Note: the PDK is modified. The flow below ran on IHP SG13G2 with a modified .lib file, in which the cells' delays, pin capacitances and power were randomly rescaled. The results are therefore not those of the original IHP SG13G2. The other PDK files (.lef, .gds, wire RC) are unchanged.

`src/rtl/ram_port_arbiter.sv`:
```
// ram_port_arbiter: shares the RAM write port and data-read port between
// master 0 (load/store unit) and master 1 (loader/debug), one access per cycle.
// Grants are combinational; read data is registered for a one-cycle response.
// Build option: define ARB_ROUND_ROBIN_EN for round-robin arbitration
// (default is fixed priority with a starvation guard for master 1).
module ram_port_arbiter #(
    parameter int unsigned DW       = 32,
    parameter int unsigned AW       = 16,
    parameter int unsigned MAX_WAIT = 4
) (
    input  logic          clk,
    input  logic          rst,

    input  logic          m0_req,
    input  logic          m0_we,
    input  logic [AW-1:0] m0_addr,
    input  logic [DW-1:0] m0_wdata,
    output logic          m0_gnt,
    output logic          m0_rvalid,
    output logic [DW-1:0] m0_rdata,

    input  logic          m1_req,
    input  logic          m1_we,
    input  logic [AW-1:0] m1_addr,
    input  logic [DW-1:0] m1_wdata,
    output logic          m1_gnt,
    output logic          m1_rvalid,
    output logic [DW-1:0] m1_rdata,

    output logic          wen,
    output logic [AW-1:0] w_addr,
    output logic [DW-1:0] w_data,
    output logic          ren,
    output logic [AW-1:0] r_addr,
    input  logic [DW-1:0] r_data
);

    // Arbitration decision before the reset gate.
    logic gnt0_raw;
    logic gnt1_raw;

    // Grants are suppressed while reset is held.
    assign m0_gnt = gnt0_raw & ~rst;
    assign m1_gnt = gnt1_raw & ~rst;

`ifdef ARB_ROUND_ROBIN_EN

    // Last-grant pointer: 1 means master 1 was granted most recently.
    logic last_q;
    logic last_d;

    // Favour the master not granted most recently; a lone requester always wins.
    always_comb begin
        gnt0_raw = 1'b0;
        gnt1_raw = 1'b0;
        if (m0_req && m1_req) begin
            if (last_q) begin
                gnt0_raw = 1'b1;
            end else begin
                gnt1_raw = 1'b1;
            end
        end else begin
            gnt0_raw = m0_req;
            gnt1_raw = m1_req;
        end
    end

    // Track the most recent winner.
    always_comb begin
        last_d = last_q;
        if (m0_gnt) begin
            last_d = 1'b0;
        end else if (m1_gnt) begin
            last_d = 1'b1;
        end
    end

    // Pointer register; resets to favour master 0 first.
    always_ff @(posedge clk or posedge rst) begin
        if (rst) begin
            last_q <= 1'b1;
        end else begin
            last_q <= last_d;
        end
    end

`else

    typedef enum logic [0:0] {
        StNormal  = 1'b0,
        StForceM1 = 1'b1
    } state_e;

    localparam logic [3:0] MaxWait = MAX_WAIT[3:0];

    state_e     state_q;
    state_e     state_d;
    logic [3:0] wait_q;
    logic [3:0] wait_d;

    // Fixed priority to master 0, with master 1 forced through after MaxWait denials.
    always_comb begin
        state_d  = state_q;
        wait_d   = wait_q;
        gnt0_raw = 1'b0;
        gnt1_raw = 1'b0;
        unique case (state_q)
            StNormal: begin
                if (m0_req) begin
                    gnt0_raw = 1'b1;
                end else if (m1_req) begin
                    gnt1_raw = 1'b1;
                end
                if (m1_req && !gnt1_raw) begin
                    // Saturating count of consecutive denied cycles.
                    if (wait_q >= MaxWait) begin
                        wait_d = MaxWait;
                    end else begin
                        wait_d = wait_q + 4'd1;
                    end
                    if (wait_d == MaxWait) begin
                        state_d = StForceM1;
                    end
                end else begin
                    wait_d = 4'd0;
                end
            end
            StForceM1: begin
                // A dropped m1_req here is a protocol violation; m0 may then use the slot.
                if (m1_req) begin
                    gnt1_raw = 1'b1;
                end else begin
                    gnt0_raw = m0_req;
                end
                wait_d  = 4'd0;
                state_d = StNormal;
            end
            default: begin
                wait_d  = 4'd0;
                state_d = StNormal;
            end
        endcase
    end

    // Arbiter state and starvation counter.
    always_ff @(posedge clk or posedge rst) begin
        if (rst) begin
            state_q <= StNormal;
            wait_q  <= 4'd0;
        end else begin
            state_q <= state_d;
            wait_q  <= wait_d;
        end
    end

`endif

    // Steer the winner onto the RAM ports; idle ports are driven to zero.
    always_comb begin
        wen    = 1'b0;
        w_addr = '0;
        w_data = '0;
        ren    = 1'b0;
        r_addr = '0;
        if (m0_gnt) begin
            if (m0_we) begin
                wen    = 1'b1;
                w_addr = m0_addr;
                w_data = m0_wdata;
            end else begin
                ren    = 1'b1;
                r_addr = m0_addr;
            end
        end else if (m1_gnt) begin
            if (m1_we) begin
                wen    = 1'b1;
                w_addr = m1_addr;
                w_data = m1_wdata;
            end else begin
                ren    = 1'b1;
                r_addr = m1_addr;
            end
        end
    end

    logic          rd0_take;
    logic          rd1_take;
    logic          m0_rvalid_q;
    logic          m1_rvalid_q;
    logic [DW-1:0] m0_rdata_q;
    logic [DW-1:0] m1_rdata_q;

    assign rd0_take = m0_gnt & ~m0_we;
    assign rd1_take = m1_gnt & ~m1_we;

    // Capture read data at the grant edge; rvalid pulses for the following cycle.
    always_ff @(posedge clk or posedge rst) begin
        if (rst) begin
            m0_rvalid_q <= 1'b0;
            m1_rvalid_q <= 1'b0;
            m0_rdata_q  <= '0;
            m1_rdata_q  <= '0;
        end else begin
            m0_rvalid_q <= rd0_take;
            m1_rvalid_q <= rd1_take;
            if (rd0_take) begin
                m0_rdata_q <= r_data;
            end
            if (rd1_take) begin
                m1_rdata_q <= r_data;
            end
        end
    end

    assign m0_rvalid = m0_rvalid_q;
    assign m1_rvalid = m1_rvalid_q;
    assign m0_rdata  = m0_rdata_q;
    assign m1_rdata  = m1_rdata_q;

endmodule

```
`config.mk`:
```
export PLATFORM = ihp-sg13g2
export DESIGN_NAME = ram_port_arbiter
export DESIGN_NICKNAME = d
export VERILOG_FILES = /design/src/rtl/ram_port_arbiter.sv
export SDC_FILE = /design/constraint.sdc
export NUM_CORES = 1
export LEC_CHECK = 0
export ABC_AREA = 0
export BUFFER_PORTS_ARGS = -buffer_cell sg13g2_buf_4
export CAP_MARGIN = 10
export CORE_MARGIN = 25
export CORE_UTILIZATION = 40
export CTS_BUF_LIST = sg13g2_buf_8
export CTS_CLUSTER_SIZE = 8
export DETAILED_ROUTE_END_ITERATION = 10
export HOLD_SLACK_MARGIN = 0.1
export LIB_FILES = /design/modified/sg13g2_stdcell_typ_1p20V_25C.lib
export PLACE_DENSITY = 0.74
export REMOVE_ABC_BUFFERS = 1
export SLEW_MARGIN = 40
export SYNTH_ARGS = -nofsm -noshare
export SYNTH_HDL_FRONTEND = slang
export SYNTH_SLANG_ARGS = --single-unit
```
`constraint.sdc`:
```
create_clock -name clk -period 5.7 [get_ports clk]
set_input_delay 0.855 -clock clk [delete_from_list [all_inputs] [get_ports clk]]
set_output_delay 0.855 -clock clk [all_outputs]
set_load 0.1 [all_outputs]
```
`ihp-sg13g2_excerpts/config.mk`:
```
# From ihp-sg13g2/config.mk (excerpt)
# A value set with ?= is a default, which the design's own settings replace.
export DONT_USE_CELLS += \
sg13g2_lgcp_1 \
sg13g2_sighold \
sg13g2_slgcp_1 \
sg13g2_dfrbp_2
export IO_PLACER_V ?= Metal2
export IO_PLACER_H ?= Metal3
export MIN_ROUTING_LAYER    ?= Metal2
export MAX_ROUTING_LAYER    ?= Metal5
```
`ihp-sg13g2_excerpts/tech.lef`:
```
# From ihp-sg13g2/lef/sg13g2_tech.lef (excerpt)
LAYER Metal1
  TYPE ROUTING ;
  DIRECTION HORIZONTAL ;
  PITCH 0.42 ;
  WIDTH 0.16 ;
END Metal1
LAYER Metal2
  TYPE ROUTING ;
  DIRECTION VERTICAL ;
  PITCH 0.48 ;
  WIDTH 0.20 ;
END Metal2
LAYER Metal3
  TYPE ROUTING ;
  DIRECTION HORIZONTAL ;
  PITCH 0.42 ;
  WIDTH 0.20 ;
END Metal3
LAYER Metal4
  TYPE ROUTING ;
  DIRECTION VERTICAL ;
  PITCH 0.48 ;
  WIDTH 0.20 ;
END Metal4
LAYER Metal5
  TYPE ROUTING ;
  DIRECTION HORIZONTAL ;
  PITCH 0.42 ;
  WIDTH 0.20 ;
END Metal5
# From ihp-sg13g2/lef/sg13g2_stdcell.lef (excerpt)
SITE CoreSite
  CLASS CORE ;
  SIZE 0.48 BY 3.78 ;
END CoreSite
```
`ihp-sg13g2_excerpts/setRC.tcl`:
```
# From ihp-sg13g2/setRC.tcl (excerpt)
# kohm/um and pF/um, for estimates until the routed wires are extracted.
set_layer_rc -layer Metal2 -resistance 2.53519E-03 -capacitance 1.69121E-04
set_layer_rc -layer Metal3 -resistance 1.54329E-03 -capacitance 1.82832E-04
set_layer_rc -layer Metal4 -resistance 6.31424E-04 -capacitance 1.66454E-04
set_layer_rc -layer Metal5 -resistance 6.84051E-04 -capacitance 8.57431E-05
set_wire_rc -signal -resistance 2.07259E-03 -capacitance 1.73072E-04
set_wire_rc -clock -resistance 2.48603E-03 -capacitance 1.44812E-04
```
`ihp-sg13g2_excerpts/modified/cells.lib`:
```
/* modified .lib (not the original values) */
/* Excerpt of the modified library that the flow read. It holds, for a selection of cell families,
   the type with the most instances after synthesis of run 1. It also covers part of the worst setup
   path after synthesis of run 1. Delay tables are given for some arcs of that path, cut to the rows
   and columns near its slews and loads. The other tables are samples, cut to their first index
   points. Other cells, attributes and tables are omitted. */
/* /design/modified/sg13g2_stdcell_typ_1p20V_25C.lib (modified) */
library (sg13g2_stdcell_typ_1p20V_25C) {
  delay_model : table_lookup;
  capacitive_load_unit (1,pf);
  leakage_power_unit : "1pW";
  time_unit : "1ns";
  voltage_unit : "1V";
  input_threshold_pct_fall : 50;
  input_threshold_pct_rise : 50;
  nom_voltage : 1.2;
  output_threshold_pct_fall : 50;
  output_threshold_pct_rise : 50;
  slew_lower_threshold_pct_fall : 20;
  slew_lower_threshold_pct_rise : 20;
  slew_upper_threshold_pct_fall : 80;
  slew_upper_threshold_pct_rise : 80;
  power_lut_template (POWER_7x7ds1) {
    variable_1 : input_transition_time;
    variable_2 : total_output_net_capacitance;
  }
  lu_table_template (TIMING_DELAY_7x7ds1) {
    variable_1 : input_net_transition;
    variable_2 : total_output_net_capacitance;
  }
  power_lut_template (passive_POWER_7x1ds1) {
    variable_1 : input_transition_time;
  }
  cell (sg13g2_a21o_1) {
    area : 12.7008;
    cell_leakage_power : 403.655;
    pin (X) {
      direction : "output";
      function : "((A1*A2)+B1)";
      max_capacitance : 0.3;
      timing () {
        related_pin : "A1";
        timing_sense : positive_unate;
        timing_type : combinational;
        cell_rise (TIMING_DELAY_7x7ds1) {
          index_1 ("0.0186, 0.0966");
          index_2 ("0.001, 0.0234");
          values ( \
            "0.117115, 0.219617", \
            "0.169132, 0.271816" \
          );
        }
      }
    }
    pin (A1) {
      direction : "input";
      capacitance : 0.00217406;
      rise_capacitance : 0.00216798;
      fall_capacitance : 0.00218015;
    }
    pin (A2) {
      direction : "input";
      capacitance : 0.00224587;
      rise_capacitance : 0.00228111;
      fall_capacitance : 0.00221062;
    }
    pin (B1) {
      direction : "input";
      capacitance : 0.0021053;
      rise_capacitance : 0.00215677;
      fall_capacitance : 0.00205385;
    }
  }
  cell (sg13g2_and4_1) {
    area : 14.5152;
    cell_leakage_power : 347.872;
    pin (X) {
      direction : "output";
      function : "(A*B*C*D)";
      max_capacitance : 0.3;
      timing () {
        related_pin : "A";
        timing_sense : positive_unate;
        timing_type : combinational;
        cell_rise (TIMING_DELAY_7x7ds1) {
          index_1 ("0.0186, 0.0966, 0.174");
          index_2 ("0.001, 0.0234, 0.039");
          values ( \
            "0.168399, 0.291042, 0.358483", \
            "0.212913, 0.336571, 0.403892", \
            "0.249269, 0.374285, 0.442054" \
          );
        }
      }
    }
    pin (A) {
      direction : "input";
      capacitance : 0.00199061;
      rise_capacitance : 0.00197938;
      fall_capacitance : 0.00200184;
    }
    pin (B) {
      direction : "input";
      capacitance : 0.00209646;
      rise_capacitance : 0.00212542;
      fall_capacitance : 0.0020675;
    }
    pin (C) {
      direction : "input";
      capacitance : 0.0020926;
      rise_capacitance : 0.00212937;
      fall_capacitance : 0.00205582;
    }
    pin (D) {
      direction : "input";
      capacitance : 0.00209929;
      rise_capacitance : 0.00214399;
      fall_capacitance : 0.00205457;
    }
  }
  cell (sg13g2_buf_1) {
    area : 7.2576;
    cell_leakage_power : 264.761;
    pin (X) {
      direction : "output";
      function : "A";
      max_capacitance : 0.3;
    }
    pin (A) {
      direction : "input";
      capacitance : 0.00167491;
      rise_capacitance : 0.00169662;
      fall_capacitance : 0.0016532;
    }
  }
  cell (sg13g2_buf_8) {
    area : 23.5872;
    pin (X) {
      direction : "output";
      function : "A";
      max_capacitance : 2.4;
      timing () {
        related_pin : "A";
        timing_sense : positive_unate;
        timing_type : combinational;
        cell_fall (TIMING_DELAY_7x7ds1) {
          index_1 ("0.0186, 0.0966, 0.174");
          index_2 ("0.001, 0.1872");
          values ( \
            "0.124821, 0.254596", \
            "0.198392, 0.330563", \
            "0.247375, 0.383831" \
          );
        }
      }
    }
    pin (A) {
      direction : "input";
      capacitance : 0.00633868;
      rise_capacitance : 0.00644455;
      fall_capacitance : 0.00623281;
    }
  }
  cell (sg13g2_dfrbpq_1) {
    area : 48.9888;
    cell_leakage_power : 990.401;
    pin (Q) {
      direction : "output";
      function : "IQ";
      max_capacitance : 0.3;
      timing () {
        related_pin : "CLK";
        timing_sense : non_unate;
        timing_type : rising_edge;
        cell_rise (TIMING_DELAY_7x7ds1) {
          index_1 ("0.0186, 0.0966, 0.174");
          index_2 ("0.001, 0.0234, 0.039");
          values ( \
            "0.19539, 0.276945, 0.33109", \
            "0.242354, 0.324627, 0.378918", \
            "0.27444, 0.356563, 0.410839" \
          );
        }
      }
    }
    pin (CLK) {
      direction : "input";
      capacitance : 0.00288047;
      rise_capacitance : 0.00308812;
      fall_capacitance : 0.0026382;
      internal_power () {
        rise_power (passive_POWER_7x1ds1) {
          index_1 ("0.0186, 0.0966, 0.174");
          values ( \
            "0.0123724, 0.0119398, 0.0119693" \
          );
        }
      }
    }
    pin (D) {
      direction : "input";
      capacitance : 0.0014764;
      rise_capacitance : 0.00146591;
      fall_capacitance : 0.00148691;
    }
    pin (RESET_B) {
      direction : "input";
      capacitance : 0.00529013;
      rise_capacitance : 0.00530045;
      fall_capacitance : 0.00528152;
    }
    ff (IQ,IQN) {
      clear : "RESET_B'";
      clocked_on : "CLK";
      next_state : "D";
    }
  }
  cell (sg13g2_inv_1) {
    area : 5.4432;
    cell_leakage_power : 103.325;
    pin (Y) {
      direction : "output";
      function : "!(A)";
      max_capacitance : 0.3;
      timing () {
        related_pin : "A";
        timing_sense : negative_unate;
        timing_type : combinational;
        cell_rise (TIMING_DELAY_7x7ds1) {
          index_1 ("0.0186, 0.0966");
          index_2 ("0.001, 0.0234, 0.039");
          values ( \
            "0.0255002, 0.105272, 0.15889", \
            "0.0493934, 0.15795, 0.213704" \
          );
        }
      }
    }
    pin (A) {
      direction : "input";
      capacitance : 0.00312552;
      rise_capacitance : 0.00318193;
      fall_capacitance : 0.00306912;
    }
  }
  cell (sg13g2_mux2_1) {
    area : 18.144;
    cell_leakage_power : 635.555;
    pin (X) {
      direction : "output";
      function : "(!S*A0)+(S*A1)";
      max_capacitance : 0.3;
      timing () {
        related_pin : "A0";
        timing_sense : positive_unate;
        timing_type : combinational;
        cell_rise (TIMING_DELAY_7x7ds1) {
          index_1 ("0.0186, 0.0966, 0.174");
          index_2 ("0.001, 0.0234");
          values ( \
            "0.143861, 0.272455", \
            "0.208528, 0.337729", \
            "0.252534, 0.383361" \
          );
        }
      }
      internal_power () {
        related_pin : "S";
        rise_power (POWER_7x7ds1) {
          index_1 ("0.0186, 0.0966");
          index_2 ("0.001, 0.0234");
          values ( \
            "0.00835063, 0.00870078", \
            "0.0082666, 0.00859899" \
          );
        }
      }
    }
    pin (A0) {
      direction : "input";
      capacitance : 0.00197419;
      rise_capacitance : 0.00200434;
      fall_capacitance : 0.00194404;
    }
    pin (A1) {
      direction : "input";
      capacitance : 0.00204807;
      rise_capacitance : 0.0020781;
      fall_capacitance : 0.00201805;
    }
    pin (S) {
      direction : "input";
      capacitance : 0.00358572;
      rise_capacitance : 0.00361858;
      fall_capacitance : 0.00355286;
    }
  }
  cell (sg13g2_nand2b_1) {
    area : 9.072;
    pin (Y) {
      direction : "output";
      function : "!(!A_N*B)";
      max_capacitance : 0.3;
      timing () {
        related_pin : "A_N";
        timing_sense : positive_unate;
        timing_type : combinational;
        cell_fall (TIMING_DELAY_7x7ds1) {
          index_1 ("0.0186, 0.0966, 0.174");
          index_2 ("0.001, 0.0234, 0.039");
          values ( \
            "0.110891, 0.280874, 0.394294", \
            "0.167899, 0.338932, 0.452624", \
            "0.203267, 0.374826, 0.488522" \
          );
        }
      }
    }
    pin (A_N) {
      direction : "input";
      capacitance : 0.00179374;
      rise_capacitance : 0.00181768;
      fall_capacitance : 0.00176981;
    }
    pin (B) {
      direction : "input";
      capacitance : 0.0024203;
      rise_capacitance : 0.00251497;
      fall_capacitance : 0.00232563;
    }
  }
  cell (sg13g2_nand4_1) {
    area : 10.8864;
    cell_leakage_power : 210.615;
    pin (Y) {
      direction : "output";
      function : "!(A*B*C*D)";
      max_capacitance : 0.3;
      internal_power () {
        related_pin : "D";
        rise_power (POWER_7x7ds1) {
          index_1 ("0.0186, 0.0966, 0.174");
          index_2 ("0.001, 0.0234");
          values ( \
            "0.00174051, 0.00171255", \
            "0.00158972, 0.00165051", \
            "0.0016066, 0.001609" \
          );
        }
      }
    }
    pin (A) {
      direction : "input";
      capacitance : 0.00229682;
      rise_capacitance : 0.00232198;
      fall_capacitance : 0.00227166;
    }
    pin (B) {
      direction : "input";
      capacitance : 0.00240827;
      rise_capacitance : 0.00248558;
      fall_capacitance : 0.00233095;
    }
    pin (C) {
      direction : "input";
      capacitance : 0.00242326;
      rise_capacitance : 0.00251074;
      fall_capacitance : 0.00233578;
    }
    pin (D) {
      direction : "input";
      capacitance : 0.00239947;
      rise_capacitance : 0.00249702;
      fall_capacitance : 0.00230194;
    }
  }
  cell (sg13g2_nor4_1) {
    area : 10.8864;
    cell_leakage_power : 118.717;
    pin (Y) {
      direction : "output";
      function : "!(A+B+C+D)";
      max_capacitance : 0.3;
      timing () {
        related_pin : "A";
        timing_sense : negative_unate;
        timing_type : combinational;
        cell_rise (TIMING_DELAY_7x7ds1) {
          index_1 ("0.0186, 0.0966, 0.174");
          index_2 ("0.001, 0.0234, 0.039");
          values ( \
            "0.141361, 0.466774, 0.690483", \
            "0.172216, 0.498581, 0.722856", \
            "0.192775, 0.522138, 0.746857" \
          );
        }
      }
    }
    pin (A) {
      direction : "input";
      capacitance : 0.00262834;
      rise_capacitance : 0.00259811;
      fall_capacitance : 0.00265856;
    }
    pin (B) {
      direction : "input";
      capacitance : 0.00264264;
      rise_capacitance : 0.00263461;
      fall_capacitance : 0.00265067;
    }
    pin (C) {
      direction : "input";
      capacitance : 0.00261565;
      rise_capacitance : 0.00262783;
      fall_capacitance : 0.00260346;
    }
    pin (D) {
      direction : "input";
      capacitance : 0.00249268;
      rise_capacitance : 0.00257352;
      fall_capacitance : 0.00241184;
    }
  }
  cell (sg13g2_o21ai_1) {
    area : 9.072;
    cell_leakage_power : 163.366;
    pin (Y) {
      direction : "output";
      function : "!((A1+A2)*B1)";
      max_capacitance : 0.3;
      timing () {
        related_pin : "A2";
        timing_sense : negative_unate;
        timing_type : combinational;
        cell_rise (TIMING_DELAY_7x7ds1) {
          index_1 ("0.0186, 0.0966");
          index_2 ("0.039, 0.0648, 0.108");
          values ( \
            "0.443518, 0.686518, 1.09224", \
            "0.492811, 0.735972, 1.14263" \
          );
        }
      }
    }
    pin (A1) {
      direction : "input";
      capacitance : 0.0032704;
      rise_capacitance : 0.00336025;
      fall_capacitance : 0.00318055;
    }
    pin (A2) {
      direction : "input";
      capacitance : 0.00324038;
      rise_capacitance : 0.00342171;
      fall_capacitance : 0.00305905;
    }
    pin (B1) {
      direction : "input";
      capacitance : 0.00311334;
      rise_capacitance : 0.00320063;
      fall_capacitance : 0.00302605;
    }
  }
  cell (sg13g2_or3_1) {
    area : 12.7008;
    cell_leakage_power : 181.665;
    pin (X) {
      direction : "output";
      function : "(A+B+C)";
      max_capacitance : 0.3;
      timing () {
        related_pin : "B";
        timing_sense : positive_unate;
        timing_type : combinational;
        cell_fall (TIMING_DELAY_7x7ds1) {
          index_1 ("0.0186, 0.0966");
          index_2 ("0.001, 0.0234");
          values ( \
            "0.231874, 0.3676", \
            "0.282852, 0.419064" \
          );
        }
      }
    }
    pin (A) {
      direction : "input";
      capacitance : 0.00194567;
      rise_capacitance : 0.00195361;
      fall_capacitance : 0.00193775;
    }
    pin (B) {
      direction : "input";
      capacitance : 0.00189572;
      rise_capacitance : 0.00192328;
      fall_capacitance : 0.00186816;
    }
    pin (C) {
      direction : "input";
      capacitance : 0.00180231;
      rise_capacitance : 0.00187454;
      fall_capacitance : 0.00173009;
    }
  }
  cell (sg13g2_xnor2_1) {
    area : 14.5152;
    cell_leakage_power : 259.04;
    pin (Y) {
      direction : "output";
      function : "!(A^B)";
      max_capacitance : 0.3;
      timing () {
        related_pin : "A";
        timing_sense : non_unate;
        timing_type : combinational;
        cell_rise (TIMING_DELAY_7x7ds1) {
          index_1 ("0.0186, 0.0966");
          index_2 ("0.001, 0.0234, 0.039");
          values ( \
            "0.0886656, 0.303856, 0.450446", \
            "0.133559, 0.35629, 0.503473" \
          );
        }
      }
    }
    pin (A) {
      direction : "input";
      capacitance : 0.00477852;
      rise_capacitance : 0.00480673;
      fall_capacitance : 0.00475031;
    }
    pin (B) {
      direction : "input";
      capacitance : 0.00432506;
      rise_capacitance : 0.00434317;
      fall_capacitance : 0.00430696;
    }
  }
}
```
Results with the modified .lib:
---- Word-level counts from Yosys, hierarchy flattened ----
Index checks and enable logic that the tools add are counted.
word-level totals
  flip-flop bits (word level) ............. 71
  output and inout bits ................... 134
  word-level logic and storage cells ...... 54
operators by class
  $add $sub $neg .......................... 1
  magnitude comparators ................... 1
  eq/ne operators ......................... 1
  mux-type cells .......................... 35
  bitwise logic cells ..................... 8
  reductions and logical operators ........ 2
operators with widths
  cell                                                                    number
  16-bit two-way mux                                                      8
  32-bit two-way mux                                                      4
  4-bit two-way mux                                                       4
  1-bit two-way mux                                                       15
  4-bit one-hot mux with 2 select lines                                   1
  1-bit one-hot mux with 2 select lines                                   3
  4-bit by 1-bit adder with 4-bit output (second input constant)          1
  1-bit AND                                                               4
  4-bit by 3-bit equality test with 1-bit output (second input constant)  1
  4-bit by 3-bit >= comparator with 1-bit output (second input constant)  1
  1-bit inverter                                                          4
  1-bit logical AND                                                       1
  1-bit zero test                                                         1

---- Logic depth before layout (Yosys ltp) ----
Gate-level depths: netlist of run 1.
  depth in word-level cells ............... 11
  mapped depth ............................ 7
  depth with buffers taken out ............ 3

---- Least setup slack after synthesis of run 1 ----
OpenSTA, ideal clock, no wires.
  path kind ............................... input -> output
  from .................................... input port rst
  to ...................................... output port w_addr[10]
  arrival time ............................ 3.015 ns
  path slack .............................. 1.830 ns
  stages on the path ...................... 7
  buffers on the path ..................... 4
  cells stage by stage .................... nand2b_1 > buf_4 > or3_1 > buf_4 > buf_8 > buf_8 > o21ai_1
between the ends
  cells in the longest elaborated chain, start to end .. 4
  elaborated cells between the ends (all ways) .. 5
  those cells by class .................... 2 x mux; 3 x bitwise
RTL lines
  element                 RTL line  source
  from (decl)             12        input logic rst,
  1-bit inverter (*)      43, 44
  1-bit AND               44        assign m1_gnt = gnt1_raw & ~rst;
  16-bit two-way mux      174       end else if (m1_gnt) begin
  16-bit two-way mux (*)  165       if (m0_gnt) begin
  to (decl)               31        output logic [AW-1:0] w_addr,
Every way passes the cells marked *; elsewhere a longest branch is shown, timed or not.

---- Worst setup path after layout of run 1 ----
  from .................................... input port m1_req
  to ...................................... output port w_data[18]
between the ends
  cells in the longest elaborated chain, start to end .. 7
  elaborated cells between the ends (all ways) .. 10
  those cells by class .................... 8 x mux; 2 x bitwise
RTL lines
  element                                RTL line  source
  from (decl)                            22        input logic m1_req,
  1-bit two-way mux                      111, 130
  1-bit two-way mux                      109       if (m0_req) begin
  1-bit two-way mux                      107       unique case (state_q)
  1-bit one-hot mux with 2 select lines  107
  1-bit AND                              44
  32-bit two-way mux                     174
  32-bit two-way mux (*)                 165
  to (decl)                              32        output logic [DW-1:0] w_data,
Every way passes the cells marked *; elsewhere a longest branch is shown, timed or not. The select of a mux whose other input is x is not followed.

---- Cells and area after synthesis of run 1, for the excerpt's cell types ----
instances and area
  cell              number  area of all instances (um^2)
  dfrbpq_1          69      3380.2
  mux2_1            64      1161.2
  inv_1             50      272.2
  nand4_1           48      522.5
  o21ai_1           48      435.5
  buf_1             19      137.9
  a21o_1            16      203.2
  nor4_1            16      174.2
  buf_8             5       117.9
  nand2b_1          3       27.2
  and4_1            1       14.5
  xnor2_1           1       14.5
  or3_1             1       12.7
  other types (10)  26      243.1
  total             367     6716.9

---- Slew, load and delay along the worst setup path after synthesis of run 1 ----
OpenSTA, ideal clock, no wires.
start of the path
  path kind ............................... input -> output
  arrival at the input port ............... 0.8550 ns
arc by arc
  cell      timing arc  edges         input transition (ns)  fanout  load capacitance (pF)  arc delay (ns)  output arrival (ns)
  nand2b_1  A_N to Y    fall to fall  0.0000                 1       0.0026                 0.1096          0.9646
  buf_4     A to X      fall to fall  0.0546                 10      0.0268                 0.1935          1.1581
  or3_1     B to X      fall to fall  0.0717                 1       0.0026                 0.2764          1.4346
  buf_4     A to X      fall to fall  0.0612                 4       0.0120                 0.1793          1.6138
  buf_8     A to X      fall to fall  0.0511                 10      0.0338                 0.1785          1.7923
  buf_8     A to X      fall to fall  0.0577                 10      0.0298                 0.1820          1.9743
  o21ai_1   A2 to Y     fall to rise  0.0553                 1       0.1000                 1.0408          3.0151
end of the path
  arrival time ............................ 3.0151 ns
  data required time ...................... 4.8450 ns
  path slack .............................. 1.8299 ns

Results with the modified .lib:
==> out/metrics.cfg, run 1 <==
[setup_path]
crit_required_ps = 4850
timing.reg2reg.setup_slack_ps = 3010
timing.critical_path.from_type = input port
timing.critical_path.max_delay_family = buffers and inverters
critical_path.n_buffers_inverters = 5
critical_path.cell_chain = buf_4 > nor2b_1 > buf_1 > buf_1 > buf_1 > nand4_1 > o21ai_1 > buf_4
critical_path_arrival_ps = 3690
crit_top_cell = sg13g2_buf_1
slowest_delay_ps = 470
crit_path_top_delay_cell = sg13g2_buf_4
setup.worst_path.class = in2out
cp-end-kind = output pin
worst-path-max-fanout = 8

[placement]
placement.io_buffers = 267
post-dp-hpwl_mm = 21.6
place.gp.congestion = 0.658

[timing]
worst_clock_skew_ps = 4.41
tightest_pin_transition_ps = 445
slew-limit-headroom_pct = 82.2
finalHoldWorstSlack_ps = 363
final_min_period_over_clock_period_pct = 79.7
timing.final.hold_violations = 0
min_period_ps = 4540
setup_violating_endpoint_count_in_the_final_report = 0
setup_repair_after_global_routing_missed_its_margin = false
max_clock_freq_mhz = 220
fin_setup_tns_ps = 0
pins_over_their_fanout_limit = 1
final-max-slew-violation-count = 0

[logic_synthesis]
synthCells = 367
seq_area_frac_synth_pct = 50.3
number_of_unique_standard_cell_types_used_by_synthesis = 23
synthesis.area_per_instance_um2 = 18.3
synth-seq-cells = 69
synth-warning-count = 1
ys.flop_type = sg13g2_dfrbpq_1
synth_area_um2 = 6720

[run_status]
failed_checks = fanout limit
run_status = finished, violations left

[floorplan]
dieWidth_um = 180
tapcell.inserted = 0
design.core.area_um2 = 16100
die-area_um2 = 32300
die_height_um = 180
placementRows = 33
ios = 268
floorplan.initialDensity_pct = 41.7

[global_routing]
global_route_wire_length_before_repair_mm = 34.5
pin_count_of_the_biggest_net_entering_global_routing = 17
grt_antenna_before_repair = 0
global_route.overflow_total = 0
grt_pass1_vias = 4251
globalRouteTotalUtil_pct = 10.1

[layout]
multiInputGateArea_um2 = 2680
final_nets = 807
insertedDiodeCount = 0
final.fill_count = 730
seq_area_um2 = 3380
final_layout_size_suffix_gt1_share_pct = 41.9
area_growth_syn_to_layout_pct = 65.0
most-common-layout-cells = sg13g2_buf_4, sg13g2_dfrbpq_1, sg13g2_mux2_1
most_common_cell_after_layout_fill_and_taps_aside = sg13g2_buf_4

[pwr]
vdd.ir_drop.worst_uv = 2170
power.sequential.fraction_pct = 47.4
cellInternalPower_mw = 1.22
power.net_switching_mw = 0.631
p_per_area_nw_per_um2 = 167
sw_frac_of_total_pct = 34.0
power.static_leakage_nw = 731
clock_power_share_pct = 17.0
part_of_the_total_power_dissipated_in_combinational_logic_pct = 35.6

[detailed_routing]
vias_per_cell = 5.87
number_of_search_and_repair_iterations_in_the_first_detailed_routing_pass = 4
final_wirelength_mm = 24.4
wl_per_cell_um = 35.8
dr_total_vias = 4001
drt_first_iter_violations = 242
antenna_left = 0
drc = 0

[clock_tree]
tritoncts = built
cts_htree_levels = 4
cts_hold_buf = 0
clkSlewWorstSetupHoldPaths_ps = 60
cts_num_sinks = 69
post-cts-setup-buffer-count = 0
cts_buffers = 17
worst_skew_pair.late_latency_ps = 440
clock-root-buffer = sg13g2_buf_8
cts_resized = 0
cts-root-to-sink-buffers = 2

[worst_hold_path]
hold_path.class = reg2reg

[job]
cap_violations = 0

state kept, by name (all words and copies together) (netlist names):
register and cells:
m0_rdata 32, m0_rvalid 1, wait_q 3, m1_rdata 32, m1_rvalid 1
synth_stat cells (all sizes together), types with 2 or more instances:
| library cell | number | share of area (%) |
|---|---|---|
| a21o | 16 | 3.0 |
| nor3 | 2 | 0.38 |
| nand4 | 48 | 7.8 |
| buf | 37 | 5.7 |
| inv | 50 | 4.1 |
| nand2 | 2 | 0.22 |
| mux2 | 64 | 17 |
| nor2 | 4 | 0.43 |
| nor2b | 2 | 0.27 |
| dfrbpq | 69 | 50 |
| nor4 | 16 | 2.6 |
| o21ai | 48 | 6.5 |
| nand2b | 3 | 0.41 |
per-stage QoR:
| step | cell area, um^2 | total power [mW] | utilization [%] | worst slack [ps] | instances |
|---|---|---|---|---|---|
| 5_1_grt | 11100 | 1.91 | 68.8 | 1000 | 682 |
| 3_3_place_gp | 10600 | 1.55 | 66.0 | 1440 | 654 |
| 3_5_place_dp | 10600 | 1.56 | 66.0 | 1250 | 654 |
| 2_1_floorplan | 6330 | 1.35 | - | 873 | 330 |
| 4_1_cts | 11100 | 1.87 | 68.8 | 1240 | 682 |
| 6_report | 11100 | 1.86 | 68.8 | 1160 | 682 |
metal layers:
| metal | vias up | wire [um] | global-route usage, % |
|---|---|---|---|
| Metal1 | 1987 | - | - |
| Metal2 | 1896 | 10100 | 20.4 |
| Metal3 | 118 | 13700 | 19.8 |
| Metal4 | 0 | 604 | 0 |
| Metal5 | - | 0 | 0 |
power by group through the flow:
stage	sequential, mW	clock, mW	combinational, mW
3_3_place_gp	0.890	0	0.660
2_1_floorplan	1.21	0	0.142
5_1_grt	0.888	0.342	0.682
3_5_place_dp	0.893	0	0.663
4_1_cts	0.881	0.322	0.664
6_report	0.880	0.315	0.661
final timing paths:
| kind | to | cells after the start | from |
|---|---|---|---|
| max | w_data[18] | 8 | m1_req |
| min | wait_q[0]$_DFF_PP0_ | 1 | wait_q[0]$_DFF_PP0_ |
| max reg2reg | m1_rdata[1]$_DFFE_PP0P_ | 6 | wait_q[2]$_DFF_PP0_ |
| min reg2reg | wait_q[0]$_DFF_PP0_ | 1 | wait_q[0]$_DFF_PP0_ |
| max in group asynchronous | m1_rdata[25]$_DFFE_PP0P_ | 5 | rst |
| min in group asynchronous | m1_rdata[30]$_DFFE_PP0P_ | 2 | rst |
logic make-up (layout without fill, tap and decap cells):
logic type / count (synthesis) / count (layout) / synth area share, %
compound gates: 64 / 64 / 9.51
mux: 64 / 64 / 17.3
flops: 69 / 69 / 50.3
buf+inv: 87 / 402 / 9.78
xor+xnor: 1 / 1 / 0.216
simple gates: 82 / 82 / 12.9
area by class of cell:
type	instances	area share [%]
Clock buffer	17	3.62
Clock inverter	11	0.540
Inverter	50	2.46
Multi-Input combinational cell	211	24.2
Sequential cell	69	30.5
Timing Repair Buffer	324	38.7
No activity file was read; power rests on OpenSTA's default activity.
==> run 2: changes to the inputs <==
--- a/config.mk
+++ b/config.mk
@@ -15,7 +15,7 @@
 export DETAILED_ROUTE_END_ITERATION = 10
 export HOLD_SLACK_MARGIN = 0.1
 export LIB_FILES = /design/modified/sg13g2_stdcell_typ_1p20V_25C.lib
-export PLACE_DENSITY = 0.74
+export PLACE_DENSITY = 0.77
 export REMOVE_ABC_BUFFERS = 1
 export SLEW_MARGIN = 40
 export SYNTH_ARGS = -nofsm -noshare
==> constraint.sdc (replaced) <==
create_clock -name clk -period 4.12 [get_ports clk]
set_input_delay 0.618 -clock clk [delete_from_list [all_inputs] [get_ports clk]]
set_output_delay 0.618 -clock clk [all_outputs]
set_load 0.1 [all_outputs]
Results with the modified .lib:
==> run 2 against run 1 <==
Compared with the run above:
- the run still ends with fanout limit unresolved
- total power rose by 39%
- sequential cell count stayed put
- clock skew shrank 0.55 ps
- die area did not move
- core utilization increased by 0.23 points
- global-route usage increased by 0.25 points
- setup slack got worse by 470 ps
- final area increased by 0.33%
- wire length rose by 2.3%
- largest cell class unchanged
- sequential power is 39% higher
- first-iteration DRC count up 22%
- sequential share of layout area decreased by 0.10 points
==> out/metrics.cfg, run 2 (same netlist as run 1, synthesis figures left out) <==
[timing]
min_period_ps = 3430
slew-limit-headroom_pct = 76.2
timing.final.hold_violations = 0
max_clock_freq_mhz = 291
setup_ws_ps = 689
setup_repair_after_global_routing_missed_its_margin = false
pins_over_their_fanout_limit = 1
fin_setup_tns_ps = 0
finalHoldWorstSlack_ps = 368
setup_violating_endpoint_count_in_the_final_report = 0
tightest_pin_transition_ps = 597
worst_clock_skew_ps = 3.86
final_min_period_over_clock_period_pct = 83.3
final-max-slew-violation-count = 0

[global_routing]
grt_pass1_vias = 4310
grt_antenna_before_repair = 0
pin_count_of_the_biggest_net_entering_global_routing = 17
global_route_wire_length_before_repair_mm = 35.2
globalRouteTotalUtil_pct = 10.3
global_route.overflow_total = 0

[worst_hold_path]
hold_path.class = reg2reg
min_to = wait_q[0]$_DFF_PP0_
timing.hold.worst.start = wait_q[0]$_DFF_PP0_
hold_depth = 1

[placement]
post-dp-hpwl_mm = 21.6
post_placement_cell_area_um2 = 10700
placement.io_buffers = 267
place.gp.congestion = 0.653
place_worst_setup_slack_ps = 736
place.detailed.instances = 659

[setup_path]
timing.reg2reg.setup_slack_ps = 1630
timing.critical_path.from_type = input port
setup.worst_path.class = in2out
critical_path_arrival_ps = 2810
worst-r2r-cell-count = 5
worst-path-max-fanout = 8
crit_required_ps = 3500
reg2reg_to = m1_rdata[13]$_DFFE_PP0P_
cp-end-kind = output pin
crit-reg2reg-launch = wait_q[2]$_DFF_PP0_

[run_status]
run_status = finished, violations left
failed_checks = fanout limit

[detailed_routing]
drt_first_iter_violations = 296
wl_per_cell_um = 36.4
dr_total_vias = 3954
number_of_search_and_repair_iterations_in_the_first_detailed_routing_pass = 4
wirelength_metal2_mm = 10.9
routed-wl-metal4_um = 360
drc = 0
vias_per_cell = 5.76
final_wirelength_mm = 25.0
antenna_left = 0
metal3RoutedLength_mm = 13.6

[clock_tree]
clock-root-buffer = sg13g2_buf_8
cts-root-to-sink-buffers = 2
cts_hold_buf = 0
clkSlewWorstSetupHoldPaths_ps = 60
post-cts-setup-buffer-count = 0
cts_htree_levels = 4
tritoncts = built
cts_num_sinks = 69
cts_buffers = 17
cts_resized = 0
worst_skew_pair.late_latency_ps = 460

[layout]
most-common-layout-cells = sg13g2_buf_4, sg13g2_dfrbpq_1, sg13g2_mux2_1
insertedDiodeCount = 0
final_nets = 812
final_layout_size_suffix_gt1_share_pct = 41.6
most_common_cell_after_layout_fill_and_taps_aside = sg13g2_buf_4
area_growth_syn_to_layout_pct = 65.6
final_cell_count_no_fill = 687
finalInstanceArea_um2 = 11100

[pwr]
vdd.ir_drop.worst_uv = 1400
power.net_switching_mw = 0.887
part_of_the_total_power_dissipated_in_combinational_logic_pct = 35.6
p_per_area_nw_per_um2 = 232
clock_power_share_pct = 17.2
cellInternalPower_mw = 1.70
power.static_leakage_nw = 729
sw_frac_of_total_pct = 34.4
power.sequential.fraction_pct = 47.1

[floorplan]
ios = 268
design.core.area_um2 = 16100
die-area_um2 = 32300
tapcell.inserted = 0
die_height_um = 180
floorplan.initialDensity_pct = 41.7
placementRows = 33
dieWidth_um = 180

[job]
cap_violations = 0

## run 2: cell count changes in the layout (fill, tap and decap cells not counted)
cell,before,now
sg13g2_buf_1,56,61
## run 2: per-layer routing
layer / up-vias / part of all wire, % / GRT usage (%)
Metal1: 1995 / - / -
Metal2: 1853 / 44 / 21.7
Metal3: 97 / 54 / 19.7
Metal4: 9 / 1.4 / 0
Metal5: - / 0.38 / 0
## run 2: worst max path at each step
stage            from         end  slack [ps]  cells past startpoint
6_report          rst  w_data[17]         690                      7
3_3_place_gp      rst  r_addr[12]         770                      6
2_1_floorplan     rst         wen        -230                      3
3_5_place_dp      rst  r_addr[12]         740                      6
4_1_cts           rst  r_addr[12]         730                      6
5_1_grt        m1_req  w_data[17]         530                      7
## run 2: cell type report
cell class,count,area (um^2)
repair buffers,329,4330
multi-input cells,211,2680
flip-flops and latches,69,3380
fillers,730,4990
clock inverters,11,59.9
inverters,50,272
clock buffers,17,401
## run 2: critical path: stages
cell	delay (ps)
sg13g2_buf_4	130
sg13g2_nand2b_1	280
sg13g2_or3_1	360
sg13g2_buf_1	310
sg13g2_buf_1	410
sg13g2_o21ai_1	240
sg13g2_buf_4	460
## run 2: per-stage QoR
step | power, mW | utilization, %
after floorplan | 1.86 | -
after global placement | 2.14 | 66.2
after detailed placement | 2.15 | 66.2
after CTS | 2.59 | 69.0
after global routing | 2.66 | 69.0
final | 2.58 | 69.0
## run 2: power by group through the flow
| stage | clock (mW) | combinational [mW] | sequential, mW |
|---|---|---|---|
| final | 0.445 | 0.920 | 1.22 |
| after global routing | 0.483 | 0.948 | 1.23 |
| after CTS | 0.452 | 0.923 | 1.22 |
| after detailed placement | 0 | 0.919 | 1.24 |
| after global placement | 0 | 0.914 | 1.23 |
| after floorplan | 0 | 0.196 | 1.67 |
==> run 3: changes to the inputs <==
--- a/config.mk
+++ b/config.mk
@@ -5,7 +5,7 @@
 export SDC_FILE = /design/constraint.sdc
 export NUM_CORES = 1
 export LEC_CHECK = 0
-export ABC_AREA = 0
+export ABC_AREA = 1
 export BUFFER_PORTS_ARGS = -buffer_cell sg13g2_buf_4
 export CAP_MARGIN = 10
 export CORE_MARGIN = 25
@@ -15,7 +15,7 @@
 export DETAILED_ROUTE_END_ITERATION = 10
 export HOLD_SLACK_MARGIN = 0.1
 export LIB_FILES = /design/modified/sg13g2_stdcell_typ_1p20V_25C.lib
-export PLACE_DENSITY = 0.77
+export PLACE_DENSITY = 0.72
 export REMOVE_ABC_BUFFERS = 1
 export SLEW_MARGIN = 40
 export SYNTH_ARGS = -nofsm -noshare
==> constraint.sdc (replaced) <==
create_clock -name clk -period 3.1 [get_ports clk]
set_input_delay 0.465 -clock clk [delete_from_list [all_inputs] [get_ports clk]]
set_output_delay 0.465 -clock clk [all_outputs]
set_load 0.1 [all_outputs]
Results with the modified .lib:
==> run 3 against run 2 <==
Compared with the run above:
- the flow still finishes with violations (fanout limit)
- core utilization fell by 8.4 points
- critical path type is now reg2out
- setup slack got worse by 360 ps
- sequential cell count did not move
- global-route usage fell by 1.1 points
- via count rose by 32%
- wire length rose by 8.6%
- total power rose by 29%
==> out/metrics.cfg, run 3 <==
[detailed_routing]
drt_first_iter_violations = 231
vias_per_cell = 5.09
number_of_search_and_repair_iterations_in_the_first_detailed_routing_pass = 5
antenna_left = 0
dr_total_vias = 5208
wl_per_cell_um = 26.5
final_wirelength_mm = 27.1
drc = 0

[layout]
most-common-layout-cells = sg13g2_buf_4, sg13g2_nor2_1, sg13g2_inv_1
final.fill_count = 1183
insertedDiodeCount = 0
finalCoreUtilization_pct = 60.7
area_growth_syn_to_layout_pct = 47.4
final_layout_size_suffix_gt1_share_pct = 33.1
final_nets = 1148
finalInstanceArea_um2 = 12800
final_cell_count_no_fill = 1023
most_common_cell_after_layout_fill_and_taps_aside = sg13g2_buf_4

[timing]
slew-limit-headroom_pct = 80.7
fin_setup_tns_ps = 0
final-max-slew-violation-count = 0
min_period_ps = 2770
worst_clock_skew_ps = 4.09
setup_repair_after_global_routing_missed_its_margin = false
max_clock_freq_mhz = 361
final_min_period_over_clock_period_pct = 89.4
pins_over_their_fanout_limit = 1
timing.final.hold_violations = 0
tightest_pin_transition_ps = 484
setup_violating_endpoint_count_in_the_final_report = 0

[global_routing]
grt_antenna_before_repair = 0
grt_pass1_vias = 5388
global_route.overflow_total = 0
global_route_wire_length_before_repair_mm = 39.5
globalRouteTotalUtil_pct = 9.17
pin_count_of_the_biggest_net_entering_global_routing = 17

[logic_synthesis]
yosys-top-cells-area = sg13g2_dfrbpq_1, sg13g2_nor2_1, sg13g2_inv_1
synth_area_um2 = 8690
synth-seq-cells = 69
synth-warning-count = 1
synth.top_cell.area_share_pct = 38.9
synth_top_cells_by_count = sg13g2_nor2_1, sg13g2_inv_1, sg13g2_nor3_1
seq_area_frac_synth_pct = 38.9
ys.flop_type = sg13g2_dfrbpq_1
synthesis.area_per_instance_um2 = 12.6
synthCells = 692
synth_largest_area_cell = sg13g2_dfrbpq_1
number_of_unique_standard_cell_types_used_by_synthesis = 19
most_used_standard_cell_by_instance_count_after_synthesis = sg13g2_nor2_1

[placement]
place.detailed.instances = 995
post-dp-hpwl_mm = 23.6
post_placement_cell_area_um2 = 12300
place.gp.congestion = 0.619
placement.io_buffers = 267

[clock_tree]
cts-root-to-sink-buffers = 2
clkSlewWorstSetupHoldPaths_ps = 60
worst_skew_pair.late_latency_ps = 460
post-cts-setup-buffer-count = 0
cts_num_sinks = 69
cts_htree_levels = 4
cts_hold_buf = 0
tritoncts = built
cts_resized = 0
cts_buffers = 17
clock-root-buffer = sg13g2_buf_8

[floorplan]
die_height_um = 197
tapcell.inserted = 0
ios = 268
design.core.area_um2 = 21100
dieWidth_um = 197
die-area_um2 = 38900
floorplan.initialDensity_pct = 41.2
placementRows = 38

[pwr]
vdd.ir_drop.worst_uv = 3020
p_per_area_nw_per_um2 = 260
power.static_leakage_nw = 946

[run_status]
run_status = finished, violations left
failed_checks = fanout limit

[worst_hold_path]
hold_path.class = in2reg

[setup_path]
cp-end-kind = output pin
critical_path_arrival_ps = 2310
crit_required_ps = 2630
timing.critical_path.from_type = flop
setup.worst_path.class = reg2out
worst-path-max-fanout = 8

[job]
cap_violations = 0

run 3: changes by cell type in the layout (fill, tap and decap cells not counted), sizes merged, moves of 48 or more:
cell / delta
nor2: +228
inv: +118
nor3: +96
mux2: -64
nand4: -48
nor4: +48
o21ai: -48
run 3: path summary, 6_finish.rpt:
kind / cells after the start / start / slack [ps] / endpoint
max: 8 / wait_q[2]$_DFF_PP0_ / 330 / w_data[15]
min: 3 / r_data[4] / 280 / m1_rdata[4]$_DFFE_PP0P_
max reg2reg: 7 / wait_q[2]$_DFF_PP0_ / 1090 / m0_rdata[31]$_DFFE_PP0P_
min reg2reg: 1 / wait_q[0]$_DFF_PP0_ / 350 / wait_q[0]$_DFF_PP0_
max in group asynchronous: 6 / rst / 710 / m0_rdata[8]$_DFFE_PP0P_
min in group asynchronous: 2 / rst / 360 / wait_q[2]$_DFF_PP0_
run 3: cells by family after synthesis:
group	share of synthesized area (%)
buffers and inverters	20.9
flip-flops	38.9
AO/OA/AOI/OAI	0.104
AND/OR/NAND/NOR	40.1
run 3: per-layer routing:
metal | up-vias | track usage, % | routed length (um)
Metal5 | - | 0 | 9
Metal2 | 2295 | 18.5 | 11700
Metal3 | 96 | 18.1 | 15100
Metal4 | 2 | 0 | 350
Metal1 | 2815 | - | -
run 3: per-stage QoR:
step                      setup slack [ps]  hold WS, ps  total power [mW]
final                                  327          277              3.33
after floorplan                      -2030          305              2.38
after detailed placement               196          323              2.77
after global routing                  84.5          235              3.44
after global placement                 283          325              2.76
after CTS                              311          262              3.34
run 3: final cells by class:
type                       instances  area (um^2)  area share (%)
sequential                        69         3380            26.4
inverter                         168          927            7.24
clock inverter                    11         59.9           0.468
clock buffer                      17          401            3.13
multi-input combinational        401         3490            27.3
timing repair buffer             357         4540            35.5
run 3: worst max-delay path, stage by stage, from the launching register on:
cell and delay [ps]:
sg13g2_dfrbpq_1 250, sg13g2_nand2_1 90, sg13g2_nand2_2 180, sg13g2_buf_1 340
sg13g2_buf_1 360, sg13g2_nor3_1 170, sg13g2_nor2_1 80, sg13g2_inv_1 60
sg13g2_buf_4 330
run 3: power breakdown:
group	internal (mW)	switching (mW)	total, mW
combinational	0.289	0.879	1.17
sequential	1.52	0.0513	1.57
clock	0.351	0.235	0.587
